### config.mk
export PLATFORM = asap7
export DESIGN_NAME = ob_tbl_sched
export DESIGN_NICKNAME = d
export VERILOG_FILES = /design/src/rtl/ob_pkg.sv /design/src/rtl/ob_tbl_sched.sv
export SDC_FILE = /design/constraint.sdc
export NUM_CORES = 1
export LEC_CHECK = 0
export BUFFER_PORTS_ARGS = -buffer_cell BUFx2_ASAP7_75t_R
export CAP_MARGIN = 40
export CORE_ASPECT_RATIO = 0.75
export CORE_MARGIN = 1
export CORE_UTILIZATION = 52
export CORNER = WC
export DETAILED_ROUTE_END_ITERATION = 8
export PLACE_DENSITY = 0.88
export SKIP_CTS_REPAIR_TIMING = 1
export SLEW_MARGIN = 20
export SYNTH_ARGS = -nofsm -noshare
export SYNTH_HDL_FRONTEND = slang
export SYNTH_SLANG_ARGS = --single-unit
### constraint.sdc
# times in ps, capacitances in fF
create_clock -name clk -period 1230 [get_ports clk]
set_input_delay 61.5 -clock clk [delete_from_list [all_inputs] [get_ports clk]]
set_output_delay 61.5 -clock clk [all_outputs]
set_load 1 [all_outputs]
### src/rtl/ob_pkg.sv
// ob_pkg: shared order-book types used by the per-side table scheduler.
//   table_t         : one book entry {uid, price, qty}
//   sched_ing_op_t  : ingress command (insert / cancel)
//   sched_mch_op_t  : match-engine head operation (pop / push / replace)
//   sched_state_t   : scheduler FSM states
package ob_pkg;

  localparam int UID_W   = 8;
  localparam int PRICE_W = 16;
  localparam int QTY_W   = 16;
  localparam int TBL_W   = UID_W + PRICE_W + QTY_W;

  typedef logic [UID_W-1:0] uid_t;

  typedef struct packed {
    uid_t               uid;
    logic [PRICE_W-1:0] price;
    logic [QTY_W-1:0]   qty;
  } table_t;

  typedef enum logic {
    ING_INSERT = 1'b0,
    ING_CANCEL = 1'b1
  } sched_ing_op_t;

  typedef enum logic [1:0] {
    MCH_POP     = 2'd0,
    MCH_PUSH    = 2'd1,
    MCH_REPLACE = 2'd2
  } sched_mch_op_t;

  typedef enum logic [1:0] {
    S_IDLE   = 2'd0,
    S_REPL   = 2'd1,
    S_SETTLE = 2'd2
  } sched_state_t;

endpackage

### src/rtl/ob_tbl_sched.sv
// ob_tbl_sched: per-side scheduler for one order-book table (bid or ask).
// Grants at most one table modification per cycle, arbitrating between the
// ingress path (insert/cancel) and the match engine (pop/push/replace of the
// head). Replace is sequenced as pop then push; cancel results come back on a
// registered valid/ready response port.
// Ports:
//   ing_*   : ingress request (vld/rdy, op, insert entry, cancel uid)
//   mch_*   : match-engine request (vld/rdy, op, entry for push/replace)
//   rsp_*   : cancel response (vld/rdy, hit, cancelled entry)
//   tbl_*   : strobes/payloads to the table, *_w status back from the table
//   busy    : FSM not idle or a response is pending
module ob_tbl_sched
  import ob_pkg::*;
#(
  parameter int AGE_MAX = 4
) (
  input  logic             clk,
  input  logic             rst_n,
  input  logic             ing_vld,
  output logic             ing_rdy,
  input  logic             ing_op,
  input  logic [TBL_W-1:0] ing_tbl,
  input  logic [UID_W-1:0] ing_uid,
  input  logic             mch_vld,
  output logic             mch_rdy,
  input  logic [1:0]       mch_op,
  input  logic [TBL_W-1:0] mch_tbl,
  output logic             rsp_vld,
  input  logic             rsp_rdy,
  output logic             rsp_hit,
  output logic [TBL_W-1:0] rsp_tbl,
  output logic             tbl_insert,
  output logic [TBL_W-1:0] tbl_insert_tbl,
  output logic             tbl_cancel,
  output logic [UID_W-1:0] tbl_cancel_uid,
  output logic             tbl_head_pop,
  output logic             tbl_head_push,
  output logic [TBL_W-1:0] tbl_head_push_tbl,
  input  logic             tbl_cancel_hit_w,
  input  logic [TBL_W-1:0] tbl_cancel_hit_tbl_w,
  input  logic             tbl_full_w,
  input  logic             tbl_empty_w,
  output logic             busy
);

  // AGE_MAX=0 still needs a 1-bit counter; it simply never leaves zero.
  localparam int AGE_W = (AGE_MAX > 0) ? $clog2(AGE_MAX + 1) : 1;
  localparam logic [AGE_W-1:0] AGE_LIM = AGE_W'(AGE_MAX);

  sched_state_t     state_q, state_d;
  logic [AGE_W-1:0] age_q, age_d;
  logic             full_q, empty_q;
  logic             rsp_vld_q, rsp_vld_d;
  logic             rsp_hit_q, rsp_hit_d;
  logic [TBL_W-1:0] rsp_tbl_q, rsp_tbl_d;
  logic [TBL_W-1:0] repl_tbl_q, repl_tbl_d;
  // Holds every grant low while in reset and for the first cycle after it.
  logic             run_q;

  sched_ing_op_t    ing_op_s;
  sched_mch_op_t    mch_op_s;
  logic             ing_ok, mch_ok, age_win;

  assign ing_op_s = sched_ing_op_t'(ing_op);
  assign mch_op_s = sched_mch_op_t'(mch_op);

  // Eligibility of each requester, independent of arbitration.
  always_comb begin
    ing_ok = 1'b0;
    mch_ok = 1'b0;
    if (ing_op_s == ING_INSERT) begin
      ing_ok = ing_vld & ~full_q;
    end else begin
      ing_ok = ing_vld & (~rsp_vld_q | rsp_rdy);
    end
    case (mch_op_s)
      MCH_POP:     mch_ok = mch_vld & ~empty_q;
      MCH_PUSH:    mch_ok = mch_vld & ~full_q;
      MCH_REPLACE: mch_ok = mch_vld & ~empty_q;
      default:     mch_ok = 1'b0;
    endcase
    age_win = (age_q == AGE_LIM);
  end

  // Arbitration, FSM next state, table strobes and response register update.
  always_comb begin
    state_d           = state_q;
    age_d             = age_q;
    rsp_vld_d         = rsp_vld_q;
    rsp_hit_d         = rsp_hit_q;
    rsp_tbl_d         = rsp_tbl_q;
    repl_tbl_d        = repl_tbl_q;
    ing_rdy           = 1'b0;
    mch_rdy           = 1'b0;
    tbl_insert        = 1'b0;
    tbl_insert_tbl    = '0;
    tbl_cancel        = 1'b0;
    tbl_cancel_uid    = '0;
    tbl_head_pop      = 1'b0;
    tbl_head_push     = 1'b0;
    tbl_head_push_tbl = '0;

    case (state_q)
      S_IDLE: begin
        // Match has priority unless a starved ingress has aged out.
        if (mch_ok && !(age_win && ing_ok)) begin
          mch_rdy = run_q;
        end else begin
          ing_rdy = ing_ok & run_q;
        end
      end
      S_REPL: begin
        // Second half of replace: atomic, nobody else touches the table.
        tbl_head_push     = 1'b1;
        tbl_head_push_tbl = repl_tbl_q;
        state_d           = S_SETTLE;
      end
      S_SETTLE: begin
        // Table head register is still updating; only ingress may go.
        ing_rdy = ing_ok & run_q;
        state_d = S_IDLE;
      end
      default: begin
        state_d = S_IDLE;
      end
    endcase

    if (mch_rdy) begin
      case (mch_op_s)
        MCH_POP: begin
          tbl_head_pop = 1'b1;
          state_d      = S_SETTLE;
        end
        MCH_PUSH: begin
          tbl_head_push     = 1'b1;
          tbl_head_push_tbl = mch_tbl;
          state_d           = S_SETTLE;
        end
        MCH_REPLACE: begin
          tbl_head_pop = 1'b1;
          repl_tbl_d   = mch_tbl;
          state_d      = S_REPL;
        end
        default: begin
          state_d = state_q;
        end
      endcase
    end else begin
      repl_tbl_d = repl_tbl_q;
    end

    // Drain first so a cancel firing in the same cycle can reload the slot.
    if (rsp_vld_q && rsp_rdy) begin
      rsp_vld_d = 1'b0;
    end else begin
      rsp_vld_d = rsp_vld_q;
    end

    if (ing_rdy) begin
      age_d = '0;
      if (ing_op_s == ING_INSERT) begin
        tbl_insert     = 1'b1;
        tbl_insert_tbl = ing_tbl;
      end else begin
        tbl_cancel     = 1'b1;
        tbl_cancel_uid = ing_uid;
        rsp_vld_d      = 1'b1;
        rsp_hit_d      = tbl_cancel_hit_w;
        rsp_tbl_d      = tbl_cancel_hit_w ? tbl_cancel_hit_tbl_w : '0;
      end
    end else if (ing_vld && (age_q != AGE_LIM)) begin
      age_d = age_q + AGE_W'(1);
    end else begin
      age_d = age_q;
    end
  end

  // State, age, table status and response registers.
  always_ff @(posedge clk or negedge rst_n) begin
    if (!rst_n) begin
      state_q    <= S_IDLE;
      age_q      <= '0;
      full_q     <= 1'b0;
      empty_q    <= 1'b1;
      rsp_vld_q  <= 1'b0;
      rsp_hit_q  <= 1'b0;
      rsp_tbl_q  <= '0;
      repl_tbl_q <= '0;
      run_q      <= 1'b0;
    end else begin
      state_q    <= state_d;
      age_q      <= age_d;
      full_q     <= tbl_full_w;
      empty_q    <= tbl_empty_w;
      rsp_vld_q  <= rsp_vld_d;
      rsp_hit_q  <= rsp_hit_d;
      rsp_tbl_q  <= rsp_tbl_d;
      repl_tbl_q <= repl_tbl_d;
      run_q      <= 1'b1;
    end
  end

  assign rsp_vld = rsp_vld_q;
  assign rsp_hit = rsp_hit_q;
  assign rsp_tbl = rsp_tbl_q;
  assign busy    = (state_q != S_IDLE) | rsp_vld_q;

endmodule

==> results of run 1 <==
-- cells in the mapped netlist --
cell | number | area [µm²]
AO211x2 | 1 | 0.233
XNOR2x2 | 1 | 0.160
NAND2x1 | 5 | 0.437
OR2x2 | 2 | 0.175
AO32x1 | 40 | 4.67
TIEHIx1 | 1 | 0.0437
INVx1 | 94 | 4.11
BUFx2 | 39 | 2.84
DFFASRHQNx1 | 90 | 34.1
AND3x1 | 54 | 4.72
AOI22x1 | 1 | 0.146
AND2x2 | 43 | 3.76
NAND3x1 | 1 | 0.160
AND4x1 | 43 | 4.39
NOR2x1 | 2 | 0.175
OAI21x1 | 1 | 0.117
OR3x1 | 2 | 0.175
OA21x2 | 4 | 0.408
BUFx3 | 48 | 4.20
AO21x1 | 82 | 7.17
OA211x2 | 1 | 0.117
-- worst reg2reg max path, stage delays in order, from the launching register on --
cell and delay [ps]:
DFFASRHQNx1 99, INVx1 18, BUFx2 103, NOR2x1 79
AND4x1 85, NAND2x1 91, BUFx2 118, OA21x2 73
-- state kept, by name, indices dropped and copies added, names as in the netlist --
signal / cells
rsp_vld: 1
run_q: 1
empty_q: 1
age_q: 3
rsp_hit: 1
full_q: 1
rsp_tbl: 40
repl_tbl_q: 40
state_q: 2
-- cell families after synthesis --
kind of cell	share of synthesized area (%)
buf+inv	15.4
simple gates	19.4
compound gates	17.8
flops	47.2
xor+xnor	0.222
other cells	0.0605
-- per-layer routing --
| metal | global-route usage (%) | part of all wire [%] | vias up |
|---|---|---|---|
| M1 | - | - | 2375 |
| M2 | 27.7 | 30 | 3206 |
| M3 | 20.6 | 42 | 711 |
| M4 | 6.24 | 20 | 171 |
| M5 | 5.32 | 7.3 | 0 |
| M6 | 0 | 0 | 0 |
| M7 | 0 | 0 | - |
-- path summary, 6_finish.rpt --
check                                              to           start  slack (ps)
max in group asynchronous              repl_tbl_q[33]           rst_n        1017
worst max-delay path            tbl_head_push_tbl[14]         rsp_vld         446
min in group asynchronous                 rsp_tbl[11]           rst_n          10
worst max register to register         repl_tbl_q[14]      state_q[0]         539
worst min-delay path                       state_q[1]       mch_op[1]           6
worst min register to register         repl_tbl_q[25]  repl_tbl_q[25]         102
-- final cells by class --
type	count	area, µm²	share of cell area, %
multi-input combinational	283	27.0	28.3
clock inverter	4	0.379	0.397
clock buffer	12	1.50	1.57
inverter	94	4.11	4.30
tie	91	3.98	4.17
tap	74	2.16	2.26
timing repair buffer	298	22.3	23.3
sequential	90	34.1	35.7
-- metrics by stage --
stage               util [%]  hold WS, ps
detailed placement      68.5         68.7
floorplan                  -         18.7
finish                  70.6         6.11
global placement        68.2         68.4
global route            70.6        0.280
CTS                     69.9        -41.4
-- power by group --
group | switching, µW | internal [µW] | leakage, µW
Combinational | 28.6 | 28.4 | 0.876
Sequential | 5.39 | 75.9 | 0.195
Clock | 23.4 | 19.3 | 0.0330
==> metrics.txt, run 1 <==
Mapped Area 72.3 µm²; critical path depth 8; nets@finish about 1000; LEAKAGE ~1.1 µW; fmax 1.28 GHz; routability congestion estimate between 0.6 and 0.7; Final Skew around 6.9 ps; Rel. slew slack between 20% and 30%; post-place instance area about 90 µm²; TritonRoute pass-1 iters 4; kind of critical path reg2out; RSZ-0062 raised after global routing no; All-Layer GR Usage between 10% and 20%; vias in the first global route 5946; most frequent cells in the layout BUFx2, INVx1, TIEHIx1; post-synth cell types 21; hpwl dp 1.45 mm; clock root buffer master BUFx4; Hold Crit Class in2reg; Layout fillers between 700 and 800; Hold Path Depth 3; P&R area growth vs syn 32.1%; critical path's top delay family buffers and inverters; CP Buf/Inv Count 3; post-route ant nets 0; GR Overflow Total 0; CP max FO 44; period utilization about 64%; commonest non-fill, non-tap cell in the layout BUFx2; Slew @ Worst Pin between 200 and 250 ps; DR iter-0 viols roughly 220; minimum clock period ~780 ps; largest net degree at the start of global routing 50; final wirelength 1.91 mm; Residual DRC 0; Final Max Slew Viols 0; DIE AREA 191 µm²; final setup margin roughly 450 ps; Die Ht between 10 and 15 µm; Reg clk slew, reported paths between 40 and 50 ps; Final Power 182 µW; outcome completed; via count 6463; Horiz. Die Dim roughly 16 µm; count of final setup violators 0; DRT M2 WL approximately 600 µm; WP data required about 1200 ps; Peak VDD IR ~830 µV; M4 wire length ~390 µm; CTS tree done; FF+latch count, synth 90; Num CTS Buffers 9; syn_area_per_cell ~0.13 µm²; Setup crit start kind flop; pre-CTS setup slack approximately 550 ps; Finished Cell Area 95.5 µm²; Layout Cells excl Fill ~950; setup_tns 0 ps; ANT cells 0; Synth Instances between 500 and 600; Final Hold Violating Endpoints 0; sequential area share after synthesis 47.2%; crit-path max cell delay 117 ps; CTS max path bufs 2; IO Port Bufs ~280; # rows 37; Initial Utilization approximately 53%; cell repeated most along the worst path BUFx2; Worst EP arrival 723 ps; # H-tree levels 3; wire length on M3 between 700 and 800 µm; slowest CP cell DFFASRHQNx1; synth warn 1; # IOs 276; Core Box Area approximately 140 µm²; wire per inst approximately 2.0 µm; Inst Count DP a little over 900; first-pass GRT wire length slightly below 3 mm; pwr dens 1910 mW/mm²; CTS Sinks 90; number of max-cap violations 0; CP cell instances OR2x2 > OA21x2 > AOI22x1 > BUFx3 > AND4x1 > BUFx2 > AO32x1 > BUFx2; fraction of layout cells with a size suffix above 1 42.0%; CP Capture Type output pin; Clock Latency Late Sink 94 ps; DR vias/cell approximately 6.8; worst reg2reg path depth 7
No activity file was read; power rests on OpenSTA's default activity.
==> inputs of run 2 (changes only) <==
--- a/config.mk
+++ b/config.mk
@@ -9,10 +9,10 @@
 export CAP_MARGIN = 40
 export CORE_ASPECT_RATIO = 0.75
 export CORE_MARGIN = 1
-export CORE_UTILIZATION = 52
+export CORE_UTILIZATION = 48
 export CORNER = WC
 export DETAILED_ROUTE_END_ITERATION = 8
-export PLACE_DENSITY = 0.88
+export PLACE_DENSITY = 0.82
 export SKIP_CTS_REPAIR_TIMING = 1
 export SLEW_MARGIN = 20
 export SYNTH_ARGS = -nofsm -noshare
==> constraint.sdc (replaced) <==
# times in ps, capacitances in fF
create_clock -name clk -period 790 [get_ports clk]
set_input_delay 39.5 -clock clk [delete_from_list [all_inputs] [get_ports clk]]
set_output_delay 39.5 -clock clk [all_outputs]
set_load 1 [all_outputs]
==> run 2 against run 1 <==
Against the previous run: sequential power up 56%; die area up 7.1%; clock power up 47%; clock-buffer cell count down 1; cell area up 6.1%; critical path type unchanged; largest cell class unchanged.
==> metrics.txt, run 2 (synthesized netlist as in run 1, its figures left out) <==
outcome completed; Final Hold Violating Endpoints 0 (unchanged); TritonRoute pass-1 iters 4 (unchanged); fmax approximately 1.4 GHz; setup_tns 0 ps (unchanged); Worst EP arrival 658 ps (-65 ps); pre-CTS setup slack 212 ps (-342 ps); ANT cells 0 (unchanged); slowest CP cell DFFASRHQNx1; wire length on M3 867 µm (+8.5%); CP max FO 33 (-25%); LEAKAGE 1.17 µW (+6.3%); CP Buf/Inv Count 2 (-1); Rel. slew slack 25.5% (-3.0 points); Horiz. Die Dim 16.2 µm (+3.6%); DRT M2 WL 685 µm (+17%); routability congestion estimate 0.609 (-0.36%); fin util 68.0% (-2.5 points); Setup crit start kind flop; wire per inst 1.95 µm (-3.6%); Core Box Area 149 µm² (+10%); vias in the first global route 5753 (-3.2%); final wirelength 2.01 mm (+5.2%); CTS tree done; Clock Latency Late Sink 96 ps (+2 ps); number of max-cap violations 0 (unchanged); Final Skew 6.80 ps (-0.139 ps); Hold Crit Class in2async; # rows 39 (+5.4%); CTS max path bufs 2 (unchanged); critical path's top delay family compound AO/OA/AOI/OAI gates; hpwl dp 1.43 mm (-1.3%); Layout fillers 721 (-0.41%); post-route ant nets 0 (unchanged); WP data required 751 ps (-418 ps); CTS Sinks 90 (unchanged); final setup margin 92.8 ps (-353 ps); All-Layer GR Usage 10.9% (-1.0 points); Residual DRC 0 (unchanged); worst hold margin 1.64 ps (-4.47 ps); FF/Latch Area 34.1 µm² (unchanged); CP Capture Type output pin; kind of critical path reg2out; most frequent cells in the layout BUFx2, INVx1, TIEHIx1; commonest non-fill, non-tap cell in the layout BUFx2; Peak VDD IR 1330 µV (+61%); clock root buffer master BUFx4; via count 6846 (+5.9%); nets@finish 1089 (+8.3%); largest net degree at the start of global routing 64 (+28%); crit-path max cell delay 109 ps (-8 ps); P&R area growth vs syn 40.1%; count of final setup violators 0 (unchanged); Initial Utilization 48.6% (-4.9 points); DIE AREA 204 µm² (+7.1%); GR Overflow Total 0 (unchanged); DR iter-0 viols 264 (+22%); Final Max Slew Viols 0 (unchanged); CP cell instances OR2x2 > OA21x2 > AOI22x1 > AND4x1 > BUFx2 > AO32x1 > BUFx2; first-pass GRT wire length 2.91 mm (-2.5%); RSZ-0062 raised after global routing no; footprint of the multi-input gates 27.0 µm² (unchanged); Reg clk slew, reported paths 41 ps (-2 ps); M4 wire length 327 µm (-16%); Num CTS Buffers 9 (unchanged); fraction of layout cells with a size suffix above 1 47.0% (+5.0 points); # H-tree levels 3 (unchanged); IO Port Bufs 275 (unchanged); uppermost layer routed M5; cell repeated most along the worst path BUFx2; pwr dens 2810 mW/mm² (+48%); Slew @ Worst Pin 238 ps (+9.76 ps); DR vias/cell 6.63 (-3.0%); # IOs 276 (unchanged); period utilization roughly 88%; Die Ht 12.6 µm (+3.4%); minimum clock period approximately 700 ps
[run 2: path summary, 6_finish.rpt]
path                                startpoint                     to  slack [ps]  cells after the start
worst min register to register  repl_tbl_q[17]         repl_tbl_q[17]         102                      2
max in group asynchronous                rst_n          repl_tbl_q[9]         571                      3
worst max register to register      state_q[1]            rsp_tbl[10]         259                      5
worst min-delay path                     rst_n            rsp_tbl[29]           2                      2
min in group clk                     mch_op[1]             state_q[1]           9                      4
worst max-delay path                   rsp_vld  tbl_head_push_tbl[16]          93                      7
[run 2: through the flow]
step           area [µm²]  cells  power (µW)
2_1_floorplan        76.3    645         187
3_3_place_gp         92.4    922         216
3_5_place_dp         92.4    922         217
4_1_cts              94.2    938         279
5_1_grt               101   1033         296
6_report              101   1033         285
[run 2: per-layer routing]
metal  up-vias  track usage (%)
M2        3486             26.6
M5           0             4.98
M3         652             17.7
M7           -                0
M1        2541                -
M6           0                0
M4         167             5.72
[run 2: where the power goes]
group | leakage (µW) | internal (µW) | switching, µW | total, µW
combinational | 0.949 | 47.6 | 46.8 | 95.4
sequential | 0.195 | 118 | 8.33 | 127
clock | 0.0301 | 26.9 | 36.0 | 62.9
total | 1.17 | 193 | 91.1 | 285
[run 2: cell type report]
cell class | count | share of cell area [%]
inverters | 94 | 4.06
repair buffers | 381 | 27.7
flip-flops and latches | 90 | 33.7
clock inverters | 5 | 0.417
clock buffers | 11 | 1.31
well taps | 78 | 2.24
multi-input cells | 283 | 26.7
tie cells | 91 | 3.93
==> inputs of run 3 (changes only) <==
--- a/config.mk
+++ b/config.mk
@@ -7,12 +7,12 @@
 export LEC_CHECK = 0
 export BUFFER_PORTS_ARGS = -buffer_cell BUFx2_ASAP7_75t_R
 export CAP_MARGIN = 40
-export CORE_ASPECT_RATIO = 0.75
 export CORE_MARGIN = 1
-export CORE_UTILIZATION = 48
+export CORE_UTILIZATION = 52
 export CORNER = WC
+export CTS_CLUSTER_DIAMETER = 15
 export DETAILED_ROUTE_END_ITERATION = 8
-export PLACE_DENSITY = 0.82
+export PLACE_DENSITY = 0.88
 export SKIP_CTS_REPAIR_TIMING = 1
 export SLEW_MARGIN = 20
 export SYNTH_ARGS = -nofsm -noshare
==> constraint.sdc (replaced) <==
# times in ps, capacitances in fF
create_clock -name clk -period 880 [get_ports clk]
set_input_delay 44 -clock clk [delete_from_list [all_inputs] [get_ports clk]]
set_output_delay 44 -clock clk [all_outputs]
set_load 1 [all_outputs]
==> run 3 against run 2 <==
Against the previous run: combinational power shrank 8.7%; global-route usage rose by 0.69 points; largest power group unchanged; sequential power down 10%; utilization grew 7.7 points; routed wire length is 1.3% higher; critical endpoint is now tbl_head_push_tbl[33]; hold slack improved by 2.2 ps; clock-buffer cell count is 3 higher; critical path depth up 1.
==> metrics.txt, run 3 (synthesized netlist as in run 1, its figures left out) <==
minimum clock period roughly 740 ps; CP Capture Type output pin; crit-path max cell delay 112 ps (+3 ps); post-route ant nets 0 (unchanged); Final Skew 6.64 ps (-0.158 ps); fin util 75.7% (+7.7 points); All-Layer GR Usage 11.6% (+0.69 points); hpwl dp 1.41 mm (-1.7%); number of max-cap violations 0 (unchanged); fmax 1.36 GHz; Horiz. Die Dim 13.8 µm (-15%); kind of critical path reg2out; most frequent cells in the layout BUFx2, INVx1, TIEHIx1; post-place instance area 93.2 µm² (+0.80%); DIE AREA 190 µm² (-6.9%); wire length on M3 935 µm (+7.8%); Die Ht 13.8 µm (+9.2%); commonest non-fill, non-tap cell in the layout BUFx2; Reg clk slew, reported paths 40 ps (about the same); # IOs 276 (unchanged); CP Buf/Inv Count 3 (+1); IO Port Bufs 275 (unchanged); ANT cells 0 (unchanged); first-pass GRT wire length 2.89 mm (-0.41%); Slew @ Worst Pin 227 ps (-11.3 ps); nets@finish 1098 (+0.83%); CTS Sinks 90 (unchanged); DR vias/cell 6.78 (+2.3%); Initial Utilization 53.2% (+4.6 points); Residual DRC 0 (unchanged); uppermost layer routed M5; outcome completed; fraction of layout cells with a size suffix above 1 47.5% (+0.49 points); vias in the first global route 5770 (+0.30%); worst hold margin 3.81 ps (+2.17 ps); # rows 43 (+10%); TritonRoute pass-1 iters 4 (unchanged); Layout Cells excl Fill 1050 (+1.6%); Rel. slew slack 29.1% (+3.5 points); wire per inst 1.94 µm (-0.30%); pwr dens 2570 mW/mm² (-8.7%); Peak VDD IR 1450 µV (+8.9%); CTS tree done; Clock Latency Late Sink 94 ps (-2 ps); clock root buffer master BUFx4; GR Overflow Total 0 (unchanged); CTS max path bufs 2 (unchanged); M4 wire length 327 µm (unchanged); setup_tns 0 ps (unchanged); Final Hold Violating Endpoints 0 (unchanged); WP data required 836 ps (+86 ps); critical path's top delay family compound AO/OA/AOI/OAI gates; Num CTS Buffers 9 (unchanged); CP Launch Point rsp_vld; P&R area growth vs syn 42.4%; R2R Path Start state_q[1]; period utilization roughly 84%; Core Box Area 136 µm² (-8.7%); Hold Crit Class in2async; largest net degree at the start of global routing 55 (-14%); final wirelength 2.04 mm (+1.3%); Final Max Slew Viols 0 (unchanged); Inst Count DP 935 (+1.4%); critical path depth 8 (+1); LEAKAGE 1.21 µW (+2.9%); RSZ-0062 raised after global routing no; Layout fillers 648 (-10%); Setup crit start kind flop; count of final setup violators 0 (unchanged); DRT M2 WL 633 µm (-7.6%); routability congestion estimate 0.598 (-1.8%); via count 7118 (+4.0%); Finished Cell Area 103 µm² (+1.6%); CP cell instances OR2x2 > OA21x2 > AOI22x1 > AND4x1 > BUFx4f > BUFx2 > AO32x1 > BUFx2; worst reg2reg path depth 5 (unchanged); # H-tree levels 3 (unchanged); slowest CP cell AND4x1; Worst EP arrival 691 ps (+34 ps); cell repeated most along the worst path BUFx2; DR iter-0 viols 178 (-33%); CP max FO 17 (-48%)
[run 3: changes by cell type in the layout (fill, tap and decap cells not counted)]
cell,before,now
BUFx6f,0,6
INVx6,1,0
INVx3,3,1
BUFx2,376,375
BUFx4f,0,3
BUFx3,2,4
BUFx8,0,2
[run 3: stage by stage]
step           setup WS, ps  total power, µW
2_1_floorplan           429              168
3_3_place_gp            218              194
3_5_place_dp            264              195
4_1_cts                 153              257
5_1_grt                 123              273
6_report                145              264
[run 3: cell type report]
type | count | area, µm² | share of cell area, %
Timing Repair Buffer | 390 | 29.2 | 28.4
Tie cell | 91 | 3.98 | 3.86
Inverter | 94 | 4.11 | 3.99
Clock buffer | 14 | 1.88 | 1.83
Sequential cell | 90 | 34.1 | 33.1
Clock inverter | 2 | 0.160 | 0.156
Multi-Input combinational cell | 283 | 27.0 | 26.2
Tap cell | 86 | 2.51 | 2.43
[run 3: final timing paths]
check / end / slack, ps
max: tbl_head_push_tbl[33] / 145
min: rsp_tbl[37] / 4
max reg2reg: repl_tbl_q[16] / 300
min reg2reg: repl_tbl_q[4] / 102
max in group asynchronous: repl_tbl_q[29] / 646
min in group clk: rsp_vld / 9
[run 3: worst reg2reg max path: stages, from the launching register on]
cell,delay [ps]
DFFASRHQNx1,141
BUFx2,110
AND4x1,82
BUFx2,110
AND3x1,84
AO21x1,26
[run 3: power breakdown]
group | total (µW) | switching, µW | internal, µW | leakage, µW
sequential | 114 | 7.69 | 106 | 0.195
combinational | 87.1 | 42.6 | 43.5 | 0.976
clock | 63.3 | 30.9 | 32.3 | 0.0367
[run 3: routing by layer]
metal	GRT usage, %	up-vias
M7	0	-
M6	0	0
M5	5.77	0
M4	4.74	178
M3	19.8	794
M2	27.8	3587
M1	-	2559
